<file path="config.mk">
export PLATFORM = asap7
export DESIGN_NAME = pc_update_unit
export DESIGN_NICKNAME = d
export VERILOG_FILES = /design/src/rtl/cpu_pkg.sv /design/src/rtl/branch_cond.sv /design/src/rtl/pc_update_unit.sv
export SDC_FILE = /design/constraint.sdc
export NUM_CORES = 1
export LEC_CHECK = 0
export ABC_AREA = 0
export BUFFER_PORTS_ARGS = -buffer_cell BUFx2_ASAP7_75t_R
export CORE_MARGIN = 1.5
export CORE_UTILIZATION = 53
export CORNER = BC
export CTS_BUF_LIST = BUFx4_ASAP7_75t_R BUFx8_ASAP7_75t_R BUFx16f_ASAP7_75t_R
export CTS_CLUSTER_DIAMETER = 40
export DETAILED_ROUTE_END_ITERATION = 16
export PLACE_DENSITY_LB_ADDON = 0.05
export SYNTH_ARGS = -nofsm -noshare
export SYNTH_HDL_FRONTEND = slang
export SYNTH_SLANG_ARGS = --single-unit
</file>
<file path="constraint.sdc">
# times in ps, capacitances in fF
create_clock -name clk -period 270 [get_ports clk]
set_clock_uncertainty 5 [all_clocks]
set_input_delay 27 -clock clk [delete_from_list [all_inputs] [get_ports clk]]
set_output_delay 27 -clock clk [all_outputs]
set_load 5 [all_outputs]
</file>
<file path="src/rtl/cpu_pkg.sv">
// Shared encodings for the PC update stage: FSM states, branch types,
// exception causes and the default vector byte addresses.
package cpu_pkg;

  localparam logic [1:0] IDLE     = 2'd0;
  localparam logic [1:0] EXC_REQ  = 2'd1;
  localparam logic [1:0] EXC_WAIT = 2'd2;

  typedef enum logic [1:0] {
    BR_EQ = 2'b00,
    BR_NE = 2'b01,
    BR_LE = 2'b10,
    BR_GT = 2'b11
  } br_type_e;

  typedef enum logic [1:0] {
    CAUSE_NONE   = 2'd0,
    CAUSE_OPCODE = 2'd1,
    CAUSE_OVF    = 2'd2,
    CAUSE_DIV    = 2'd3
  } cause_e;

  localparam logic [31:0] DEF_VEC_OPCODE = 32'd253;
  localparam logic [31:0] DEF_VEC_OVF    = 32'd254;
  localparam logic [31:0] DEF_VEC_DIV    = 32'd255;

  function automatic logic [31:0] vec_for_cause(
    input logic [1:0]  cause,
    input logic [31:0] vec_opcode,
    input logic [31:0] vec_ovf,
    input logic [31:0] vec_div
  );
    logic [31:0] addr;
    addr = 32'd0;
    case (cause)
      CAUSE_OPCODE: addr = vec_opcode;
      CAUSE_OVF:    addr = vec_ovf;
      CAUSE_DIV:    addr = vec_div;
      default:      addr = 32'd0;
    endcase
    return addr;
  endfunction

endpackage

</file>
<file path="src/rtl/branch_cond.sv">
// Combinational branch-condition evaluation from the ALU flags.
module branch_cond
  import cpu_pkg::*;
(
  input  logic [1:0] i_branch_type,
  input  logic       i_alu_zero,
  input  logic       i_alu_gt,
  output logic       o_cond
);

  always_comb begin
    o_cond = 1'b0;
    case (i_branch_type)
      BR_EQ:   o_cond = i_alu_zero;
      BR_NE:   o_cond = ~i_alu_zero;
      BR_LE:   o_cond = ~i_alu_gt;
      BR_GT:   o_cond = i_alu_gt;
      default: o_cond = 1'b0;
    endcase
  end

endmodule

</file>
<file path="src/rtl/pc_update_unit.sv">
// PC register stage with EPC capture and the exception-vector fetch sequence.
// Optional build macro PC_ALIGN_CHECK_EN: misaligned taken pc_next raises cause 3.
module pc_update_unit
  import cpu_pkg::*;
#(
  parameter logic [31:0] RESET_PC   = 32'd0,
  parameter int          MEM_LAT    = 1,
  parameter logic [31:0] VEC_OPCODE = DEF_VEC_OPCODE,
  parameter logic [31:0] VEC_OVF    = DEF_VEC_OVF,
  parameter logic [31:0] VEC_DIV    = DEF_VEC_DIV,
  parameter logic [31:0] EPC_OFFSET = 32'd4
) (
  input  logic        clk,
  input  logic        reset,
  input  logic [31:0] pc_next,
  input  logic        pc_write,
  input  logic        pc_write_cond,
  input  logic [1:0]  branch_type,
  input  logic        alu_zero,
  input  logic        alu_gt,
  input  logic        exc_opcode,
  input  logic        exc_ovf,
  input  logic        exc_div,
  input  logic [7:0]  vec_data,
  output logic [31:0] pc,
  output logic [31:0] epc,
  output logic        vec_rd,
  output logic [31:0] vec_addr,
  output logic        exc_busy,
  output logic [1:0]  exc_cause
);

  localparam logic [2:0] LAT = 3'(MEM_LAT);

  logic [1:0]  r_state;
  logic [2:0]  r_wait;
  logic [31:0] r_pc;
  logic [31:0] r_epc;
  logic [1:0]  r_cause;

  logic        w_cond;
  logic        w_take;
  logic [1:0]  w_new_cause;
  logic        w_exc_req;

  branch_cond u_branch_cond (
    .i_branch_type (branch_type),
    .i_alu_zero    (alu_zero),
    .i_alu_gt      (alu_gt),
    .o_cond        (w_cond)
  );

  assign w_take = pc_write | (pc_write_cond & w_cond);

  always_comb begin
    w_new_cause = CAUSE_NONE;
    if (exc_opcode)
      w_new_cause = CAUSE_OPCODE;
    else if (exc_ovf)
      w_new_cause = CAUSE_OVF;
    else if (exc_div)
      w_new_cause = CAUSE_DIV;
`ifdef PC_ALIGN_CHECK_EN
    else if (w_take && (pc_next[1:0] != 2'b00))
      w_new_cause = CAUSE_DIV;
`endif
  end

  assign w_exc_req = (w_new_cause != CAUSE_NONE);

  // Requests and writes are only honoured in IDLE; the busy states ignore them.
  always_ff @(posedge clk or negedge reset) begin
    if (!reset) begin
      r_state <= IDLE;
      r_wait  <= 3'd0;
      r_pc    <= RESET_PC;
      r_epc   <= 32'd0;
      r_cause <= CAUSE_NONE;
    end else begin
      case (r_state)
        IDLE: begin
          if (w_exc_req) begin
            r_epc   <= r_pc - EPC_OFFSET;
            r_cause <= w_new_cause;
            r_state <= EXC_REQ;
          end else if (w_take) begin
            r_pc <= pc_next;
          end
        end
        EXC_REQ: begin
          r_wait  <= LAT;
          r_state <= EXC_WAIT;
        end
        EXC_WAIT: begin
          if (r_wait == 3'd1) begin
            r_pc    <= {24'b0, vec_data};
            r_wait  <= 3'd0;
            r_state <= IDLE;
          end else begin
            r_wait <= r_wait - 3'd1;
          end
        end
        default: r_state <= IDLE;
      endcase
    end
  end

  assign pc        = r_pc;
  assign epc       = r_epc;
  assign exc_cause = r_cause;
  assign exc_busy  = (r_state != IDLE);
  assign vec_rd    = (r_state == EXC_REQ);
  assign vec_addr  = vec_rd ? vec_for_cause(r_cause, VEC_OPCODE, VEC_OVF, VEC_DIV) : 32'd0;

endmodule

</file>
# Yosys cells after proc, flatten, opt, wreduce, memory -nomap -nowiden
# Index checks and enable logic that the tools add are counted.
# Widths: inputs -> output; s select.
# word_totals
reg_bits,71
inputBits,51
out_inout_bits,100
word_cells,48
# op_classes
add_sub_neg,2
n_eq_ne,13
muxes,15
n_bitwise,4
n_reduce_logical,9
# ops
op,n
$mux 32,4
$pmux 32 s2,1
$sub 32x3->32 const B,1
$pmux 8 s3,1
$eq 2x2->1 const B,5
$mux 2,5
$ne 2x2->1 const B,4
$reduce_bool 2->1,4
$eq 2x1->1 const B,3
$pmux 2 s3,1
$pmux 3 s2,1
$logic_not 2->1,2
$pmux 1 s4,1
$reduce_and 2->1,2
$reduce_and 4->1,1
$eq 3x1->1 const B,1
$mux 3,1
$sub 3x1->3 const B,1
$not 1->1,2
$and 1x1->1,1
$or 1x1->1,1

# Logic depth before layout (Yosys ltp)
# Gate-level depths: netlist of the first run.
# depth
word_depth,7
mapped_depth,8

# By module
# Synthesis of the first run repeated with hierarchy kept, for this count alone.
# unflattened
cells_unflattened,477
area_unflattened_um2,64.735
# by_module_without_submodules
module,n_inst,cells_each,area_each_um2,seq_area_each_um2
pc_update_unit,1,474,64.371,26.915
branch_cond,1,3,0.364,0.000

# Worst setup path after synthesis of the first run
# OpenSTA, ideal clock, no wires.
# synth_path
path_type,reg2reg
start,register r_pc[2] (netlist: pc[2])
end,register r_epc[22] (netlist: epc[22])
setup_time_ps,14.6
t_arrival_ps,226.9
required_time_ps,250.4
path_slack_ps,23.4
stages_incl_launch_ff,8
path_buffers,1
period_less_slack_ps,246.6
cell_sequence,DFFASRHQNx1 > AND3x1 > BUFx4f > AND5x2 > AND5x2 > AND5x2 > XNOR2x1 > AO21x2
# synth_between
elab_chain_cells,1
# synth_rtl
element,line_no,source
from (decl),pc_update_unit.sv:37,logic [31:0] r_pc;
from (signal assigned),pc_update_unit.sv:87,r_pc <= pc_next;
from (signal assigned),pc_update_unit.sv:96,"r_pc <= {24'b0, vec_data};"
$sub 32x3->32,pc_update_unit.sv:83,r_epc <= r_pc - EPC_OFFSET;
to (signal assigned),pc_update_unit.sv:83,
to (decl),pc_update_unit.sv:38,logic [31:0] r_epc;
# No other way between the ends.
# A chain may end at the register's enable or synchronous reset.

# Worst setup path in the final report of the first run
# layout_path
start,register r_pc[6] (netlist: pc[6])
end,register r_epc[22] (netlist: epc[22])
# The elaborated chain is that of the path after synthesis.

==> flow_summary.json, run 1 <==
{
  "grt_pass1_wl_um": 2190,
  "yosysUniqueCellTypes": 30,
  "timing.rr.end": "epc[22]",
  "die_w_um": 13.7,
  "ff2ff_setup_slack_ps": 22,
  "placedCellCount": 712,
  "cp.depth": 6,
  "cellLeakagePower_nw": 38.3,
  "area_growth_pct": 27.5,
  "synthTopCellsByCount": "88 x INVx1, 71 x DFFASRHQNx1, 56 x AO21x1",
  "ys_warn_count": 1,
  "yosys-top-cells-area": "DFFASRHQNx1 45%, AO21x1 8.1%, XNOR2x2 6.6%",
  "tritoncts": "done",
  "cts.root.buffer_cell": "BUFx4",
  "startpoint_type": "flip-flop",
  "power_density_nw_per_um2": 34000,
  "dp_hpwl_um": 1070,
  "synth.most_common_cell": "INVx1",
  "crit_start": "pc[6]",
  "fillCellCount": 625,
  "drc": 0,
  "path_clk_slew_ps": 17,
  "post_drt_via_cell_ratio": 6.37,
  "crit_fanout": 7,
  "drt_wl_total_um": 1400,
  "core_um2": 112,
  "syn_avg_cell_area_um2": 0.134,
  "fmaxAchievable_ghz": 4.03,
  "fin_crit_ps": 248,
  "top_level_ports": 151,
  "endpoint_kind": "flip-flop",
  "utilization": 0.687,
  "overflow": 0,
  "synthAdderAreaFrac": 0,
  "final_hold_viol_count": 0,
  "cpPeakStageDelay_ps": 52,
  "initial_core_util": 0.539,
  "drive_gt1_frac": 0.397,
  "place.gp.congestion": 0.572,
  "ys_seq_area_frac": 0.446,
  "path_cells": "AND4x2, AND5x2, AND5x2, AND5x2, XNOR2x1, AO21x2",
  "ir_drop_v": 0.0116,
  "synth_comb_area_leader": "simple AND/OR/NAND/NOR gates",
  "tightest_slew_ps": 69.7,
  "postRouteAntennaNets": 0,
  "yosysTopAreaCellShare": 0.446,
  "syn_area_um2": 60.4,
  "cap_violations": 0,
  "rsz0062_at_grt": "no",
  "crit_family": "simple AND/OR/NAND/NOR gates",
  "io_buffers": 126,
  "drtPass1Iterations": 3,
  "cts_made_buffers": 9,
  "ys.flop_type": "DFFASRHQNx1",
  "cp_common_cell": "AND5x2",
  "outcome": "finished, final reports clean",
  "hold_slack_ps": 3.32,
  "synthCells": 452,
  "yosys.area.top_type": "DFFASRHQNx1",
  "min_period_over_period": 0.919,
  "finalSetupViolCount": 0,
  "hp-class": "input port to flip-flop",
  "drt_iter0_markers": 124,
  "die_height_um": 13.7,
  "cp.required_ps": 298,
  "rows": 39,
  "slew_violations": 0,
  "reg2reg_from": "pc[6]",
  "num_vias": 4819,
  "layout.nets": 725,
  "n_antenna_cell": 0,
  "arrival_ps": 276,
  "cpMaxStageDelayCell": "DFFASRHQNx1",
  "tns_ps": 0,
  "fin_cells": 756,
  "max_slew_margin": 0.782,
  "htree_levels": 3,
  "ctsLongestPathBuffers": 2,
  "synth_xor_area_frac": 0.0722,
  "synth_compound_area_frac": 0.151,
  "endpoint": "epc[22]",
  "critPathKind": "flip-flop to flip-flop",
  "reg2regPathDepth": 6,
  "insertion_delay_ps": 47,
  "yosys.area_share.simple": 0.197,
  "grt_pass1_vias": 4475,
  "critPathBufInv": 0,
  "grt_max_degree": 47,
  "synthArstFlopShare": 1.00,
  "dieArea_um2": 187,
  "grtUsageTotal": 0.0915,
  "post-cts-setup-buffers": 0,
  "clock_sink_count": 71,
  "synth_seq_cells": 71,
  "avgRoutedWirePerCell_um": 1.85
}
## layout by cell type, fill, tap and decap left out, types with 3 or more instances in the layout
cell type,netlist,layout
BUFx2,47,155
INVx1,88,88
DFFASRHQNx1,71,71
TIEHIx1,1,71
AO21x1,56,56
AND2x2,32,32
AND4x1,30,30
XNOR2x2,25,25
TIELOx1,1,24
AND3x1,22,22
NAND2x1,14,14
BUFx3,4,14
BUFx4,0,10
OA211x2,8,8
AOI22x1,8,8
OR3x1,6,6
OAI21x1,6,6
AND5x1,5,5
AND4x2,4,4
OA21x2,4,4
AO32x1,4,4
AND5x2,3,3
INVx2,0,3
BUFx6f,2,3
## power by group
part / internal [mW] / leakage, nW / total [mW] / switching, mW
logic: 0.682 / 29.2 / 1.60 / 0.914
registers: 0.625 / 8.05 / 0.776 / 0.151
clock network: 0.110 / 1.08 / 0.248 / 0.138
total: 1.42 / 38.3 / 2.62 / 1.20
## kinds of logic after synthesis
family,Yosys count
other,2
xor gates and xnor gates,27
AOI/OAI and AO/OA,90
and+or+nand+nor,120
buffers and inverters,142
DFF,71
## registers in the layout, indices dropped and copies added, names as in the netlist
signal and cells:
pc 32, r_state 2, exc_cause 2, epc 32
r_wait 3
## metrics by stage
stage          setup WS (ps)  cell area (um2)  total power [mW]
6_report                21.9             77.0              2.62
5_1_grt                 18.4             77.0              2.72
4_1_cts                 23.9             77.0              2.63
3_5_place_dp            26.7             73.4              2.38
3_3_place_gp            29.1             73.4              2.37
2_1_floorplan           23.4             64.5              2.05
## worst min-delay path by stage
stage	to	start	slack, ps	cells past startpoint
final	pc[5]	vec_data[5]	3	4
after global placement	epc[9]	epc[9]	33	1
after global routing	pc[0]	vec_data[0]	2	4
after CTS	pc[5]	vec_data[5]	2	4
after detailed placement	pc[1]	pc[1]	34	1
after floorplan	epc[0]	reset	5	0
## final cells by class
| class | instances | area (um2) | area share |
|---|---|---|---|
| Tie cell | 95 | 4.16 | 0.0540 |
| Timing Repair Buffer | 172 | 13.0 | 0.168 |
| Inverter | 88 | 3.85 | 0.0500 |
| Clock buffer | 11 | 1.20 | 0.0155 |
| Clock inverter | 4 | 0.262 | 0.00341 |
| Multi-Input combinational cell | 237 | 25.4 | 0.329 |
| Sequential cell | 71 | 26.9 | 0.350 |
| Tap cell | 78 | 2.27 | 0.0296 |
## tightest hold or removal path: stages
cell,delay (ps)
BUFx2,10
INVx1,5
OA211x2,19
AOI22x1,7
## what timing repair did
action                                 4_1_cts  5_1_grt
gates resized for setup                      0        0
setup endpoints to repair                    0        0
hold buffers                                29        0
endpoints found under the hold margin       51        0
## layer usage
| metal | GRT usage | vias to the layer above | wire (um) |
|---|---|---|---|
| M2 | 0.212 | 2587 | 535 |
| M6 | 0 | 0 | 0 |
| M7 | 0 | - | 0 |
| M5 | 0.0357 | 0 | 70 |
| M1 | - | 1794 | - |
| M3 | 0.165 | 361 | 614 |
| M4 | 0.0425 | 77 | 178 |
Note: power is estimated with default switching activity, not from simulation.
==> run 2, diff against run 1 <==
--- a/config.mk
+++ b/config.mk
@@ -7,6 +7,7 @@
 export LEC_CHECK = 0
 export ABC_AREA = 0
 export BUFFER_PORTS_ARGS = -buffer_cell BUFx2_ASAP7_75t_R
+export CORE_ASPECT_RATIO = 0.7
 export CORE_MARGIN = 1.5
 export CORE_UTILIZATION = 53
 export CORNER = BC
==> flow_summary.json, run 2 (synthesis results as in run 1) <==
{
  "crit_fanout": 32,
  "avgRoutedWirePerCell_um": 1.95,
  "cp.required_ps": 297,
  "finalSetupViolCount": 0,
  "postRouteAntennaNets": 0,
  "setup_ws_ps": 23.0,
  "drt_iter0_markers": 98,
  "cpPeakStageDelay_ps": 59,
  "endpoint_kind": "flip-flop",
  "initial_core_util": 0.548,
  "ir_drop_v": 0.00748,
  "clock_sink_count": 71,
  "drive_gt1_frac": 0.394,
  "fin_crit_ps": 247,
  "cts_made_buffers": 9,
  "reg2regPathDepth": 6,
  "n_antenna_cell": 0,
  "dp_hpwl_um": 1100,
  "drtPass1Iterations": 3,
  "final_hold_viol_count": 0,
  "grt_max_degree": 72,
  "final_cell_mix": "154 x BUFx2, 88 x INVx1, 71 x DFFASRHQNx1, 71 x TIEHIx1, 56 x AO21x1",
  "tns_ps": 0,
  "hold_slack_ps": 2.32,
  "fmaxAchievable_ghz": 4.05,
  "dieArea_um2": 188,
  "overflow": 0,
  "tightest_slew_ps": 195,
  "drc": 0,
  "crit_family": "flip-flops",
  "fillCellCount": 625,
  "place_ws_ps": 27.1,
  "final_common_cell": "BUFx2",
  "endpoint": "pc[31]",
  "hp-class": "input port to asynchronous set/reset pin",
  "cts.root.buffer_cell": "BUFx4",
  "timing.rr.end": "pc[31]",
  "critPathKind": "flip-flop to flip-flop",
  "cp.depth": 6,
  "insertion_delay_ps": 47,
  "rows": 32,
  "area_growth_pct": 26.6,
  "fin_cells": 739,
  "outcome": "finished, final reports clean",
  "placedCellCount": 697,
  "path_cells": "AND2x4, INVx1, OAI21x1, NAND2x1, BUFx6f, AO21x1",
  "cpMaxStageDelayCell": "DFFASRHQNx1",
  "critPathBufInv": 2,
  "layout.nets": 723,
  "cap_violations": 0,
  "grt_pass1_wl_um": 2230,
  "grtUsageTotal": 0.0937,
  "arrival_ps": 274,
  "power_density_nw_per_um2": 34500,
  "post_drt_via_cell_ratio": 6.50,
  "crit_start": "r_state[0]",
  "ff2ff_setup_slack_ps": 23,
  "slew_violations": 0,
  "drt_wl_total_um": 1440,
  "num_vias": 4803,
  "post-cts-setup-buffers": 0,
  "die_w_um": 15.8,
  "cellLeakagePower_nw": 38.2,
  "htree_levels": 3,
  "ctsLongestPathBuffers": 2,
  "rsz0062_at_grt": "no",
  "startpoint_type": "flip-flop",
  "die_height_um": 11.9,
  "reg2reg_from": "r_state[0]",
  "max_slew_margin": 0.389,
  "cts.repair.resized": 0,
  "io_buffers": 126,
  "core_um2": 110,
  "tritoncts": "done",
  "grt_pass1_vias": 4412,
  "place.gp.congestion": 0.568,
  "top_level_ports": 151,
  "min_period_over_period": 0.915,
  "path_clk_slew_ps": 16
}
-- run 2: cell count changes in the layout (fill, tap and decap cells not counted), sizes merged --
cell | previous run | this run
INV | 92 | 89
-- run 2: worst min path at each step --
stage | from | endpoint | slack (ps) | depth (start not counted)
6_report | reset | exc_cause[0] | 2 | 4
3_5_place_dp | pc[0] | pc[0] | 33 | 1
4_1_cts | exc_div | exc_cause[1] | 2 | 4
2_1_floorplan | reset | epc[0] | 5 | 0
3_3_place_gp | pc[1] | pc[1] | 33 | 1
5_1_grt | vec_data[1] | pc[1] | 1 | 4
-- run 2: layout make-up --
| class | instances | area [um2] | share of cell area |
|---|---|---|---|
| sequential | 71 | 26.9 | 0.352 |
| multi-input combinational | 237 | 25.4 | 0.332 |
| timing repair buffer | 170 | 12.8 | 0.167 |
| tie | 95 | 4.16 | 0.0543 |
| inverter | 88 | 3.85 | 0.0503 |
| tap | 64 | 1.87 | 0.0244 |
| clock buffer | 13 | 1.47 | 0.0193 |
| clock inverter | 1 | 0.0583 | 0.000763 |
-- run 2: where the power goes --
part	internal (mW)	leakage, nW	total (mW)	switching (mW)
Sequential	0.626	8.05	0.777	0.151
Combinational	0.680	29.0	1.60	0.920
Clock	0.131	1.17	0.259	0.128
-- run 2: timing repair --
item,in CTS,in global routing
hold endpoints to repair,61,4
hold buffers,27,1
setup endpoints to repair,0,0
-- run 2: metal layers --
metal,GRT usage,vias to the layer above,routed length (um)
M1,-,1789,-
M6,0,0,0
M5,0.0270,0,62
M4,0.0538,75,225
M3,0.158,422,584
M7,0,-,0
M2,0.225,2517,566
-- run 2: worst min-delay path, stage by stage --
cell and delay (ps):
BUFx2 10, BUFx2 11, BUFx2 12, BUFx6f 19
-- run 2: metrics by stage --
step | area [um2] | util | total power, mW
final | 76.5 | 0.695 | 2.64
after global routing | 76.5 | 0.695 | 2.73
after CTS | 76.4 | 0.694 | 2.64
after detailed placement | 72.9 | 0.662 | 2.38
after global placement | 72.9 | 0.662 | 2.37
after floorplan | 64.5 | - | 2.05
==> run 3, diff against run 2 <==
--- a/config.mk
+++ b/config.mk
@@ -14,6 +14,7 @@
 export CTS_BUF_LIST = BUFx4_ASAP7_75t_R BUFx8_ASAP7_75t_R BUFx16f_ASAP7_75t_R
 export CTS_CLUSTER_DIAMETER = 40
 export DETAILED_ROUTE_END_ITERATION = 16
+export GPL_TIMING_DRIVEN = 0
 export PLACE_DENSITY_LB_ADDON = 0.05
 export SYNTH_ARGS = -nofsm -noshare
 export SYNTH_HDL_FRONTEND = slang
==> flow_summary.json, run 3 (synthesis results as in run 1) <==
{
  "die_height_um": 11.9,
  "slew_violations": 0,
  "intPower_mw": 1.46,
  "combPwrFrac": 0.616,
  "path_clk_slew_ps": 17,
  "path_cells": "AND3x1, BUFx4f, AND5x2, AND5x2, AND5x2, XNOR2x1, AO21x2",
  "cpPeakStageDelay_ps": 59,
  "max_slew_margin": 0.171,
  "critPathKind": "flip-flop to flip-flop",
  "io_buffers": 126,
  "post-cts-setup-buffers": 0,
  "cp_common_cell": "AND5x2",
  "cap_violations": 0,
  "drtPass1Iterations": 3,
  "place_area_um2": 75.5,
  "endpoint": "epc[22]",
  "outcome": "finished, final reports clean",
  "drive_gt1_frac": 0.426,
  "final_common_cell": "BUFx2",
  "die_w_um": 15.8,
  "crit_fanout": 8,
  "p_sw_frac": 0.456,
  "drt_wl_total_um": 1470,
  "initial_core_util": 0.548,
  "num_vias": 5001,
  "dieArea_um2": 188,
  "overflow": 0,
  "ff2ff_setup_slack_ps": 8,
  "cp.depth": 7,
  "final_cell_mix": "199 x BUFx2, 88 x INVx1, 71 x DFFASRHQNx1, 71 x TIEHIx1, 56 x AO21x1",
  "critPathBufInv": 1,
  "top_level_ports": 151,
  "tightest_slew_ps": 265,
  "ir_drop_v": 0.00668,
  "grtUsageTotal": 0.0962,
  "startpoint_type": "flip-flop",
  "arrival_ps": 290,
  "cts.root.buffer_cell": "BUFx4",
  "grt_pass1_vias": 4511,
  "cts_made_buffers": 9,
  "min_period_over_period": 0.970,
  "avgRoutedWirePerCell_um": 1.89,
  "drc": 0,
  "layout.nets": 759,
  "crit_start": "pc[2]",
  "htree_levels": 3,
  "fmaxAchievable_ghz": 3.82,
  "n_antenna_cell": 0,
  "tns_ps": 0,
  "tritoncts": "done",
  "power_mw": 2.68,
  "postRouteAntennaNets": 0,
  "finalSetupViolCount": 0,
  "final_hold_viol_count": 0,
  "reg2reg_from": "pc[2]",
  "postLayoutCellArea_um2": 78.9,
  "rows": 32,
  "post_drt_via_cell_ratio": 6.44,
  "area_growth_pct": 30.7,
  "timing.rr.end": "epc[22]",
  "power_density_nw_per_um2": 34000,
  "cpMaxStageDelayCell": "DFFASRHQNx1",
  "dp_hpwl_um": 1160,
  "insertion_delay_ps": 46,
  "fin_crit_ps": 262,
  "place.gp.congestion": 0.589,
  "core_um2": 110,
  "clock_sink_count": 71,
  "drt_iter0_markers": 117,
  "ctsLongestPathBuffers": 2,
  "cellLeakagePower_nw": 40.3,
  "place_ws_ps": 13.8,
  "reg2regPathDepth": 7,
  "p_sw_mw": 1.22,
  "rsz0062_at_grt": "no",
  "setup_ws_ps": 8.00,
  "seq_power_share": 0.289,
  "crit_family": "simple AND/OR/NAND/NOR gates",
  "power.share.clock": 0.095,
  "cp.required_ps": 298,
  "hp-class": "input port to flip-flop",
  "grt_pass1_wl_um": 2300,
  "grt_max_degree": 72,
  "endpoint_kind": "flip-flop"
}
==> run 3: cell count changes in the layout (fill, tap and decap cells not counted), sizes merged <==
cell,delta
INV,+3
BUF,+34
==> run 3: worst reg2reg max path, stage by stage (launching register included) <==
cell	delay, ps
DFFASRHQNx1	59
AND3x1	26
BUFx4f	18
AND5x2	38
AND5x2	37
AND5x2	32
XNOR2x1	16
AO21x2	17
==> run 3: final cells by class <==
class	instances	area (um2)
clock inverters	4	0.248
clock buffers	11	1.27
inverters	88	3.85
repair buffers	152	11.1
tie cells	95	4.16
flip-flops and latches	71	26.9
plain buffers	54	4.18
well taps	64	1.87
fillers	581	31.2
multi-input cells	237	25.4
==> run 3: stage by stage <==
step	cells	hold WS (ps)	utilization
after global routing	776	2.21	0.717
after floorplan	545	5.10	-
after global placement	735	33.3	0.686
final	776	3.32	0.717
after CTS	776	2.25	0.717
after detailed placement	735	33.4	0.686
==> run 3: what timing repair did <==
item | 4_1_cts | 5_1_grt
resized for setup | 0 | 0
hold buffers | 26 | 0
hold endpoints to repair | 26 | 0
==> run 3: per-layer routing <==
| metal | wire, um | track usage |
|---|---|---|
| M2 | 558 | 0.225 |
| M3 | 624 | 0.171 |
| M4 | 221 | 0.0500 |
| M5 | 64 | 0.0285 |
| M6 | 0 | 0 |
| M7 | 0 | 0 |
==> run 3: power groups by stage <==
stage	registers [mW]	logic, mW	clock network, mW
after floorplan	0.760	1.29	0
after global placement	0.782	1.63	0
after detailed placement	0.784	1.64	0
after CTS	0.774	1.66	0.257
after global routing	0.787	1.72	0.268
final	0.775	1.65	0.254
==> run 3: worst min-delay path by stage <==
stage                      startpoint      to  cells after the start
after floorplan                 reset  epc[0]                      0
after global placement          pc[0]   pc[0]                      1
after detailed placement        pc[1]   pc[1]                      1
after CTS                 vec_data[0]   pc[0]                      4
after global routing      vec_data[5]   pc[5]                      4
final                     vec_data[5]   pc[5]                      4
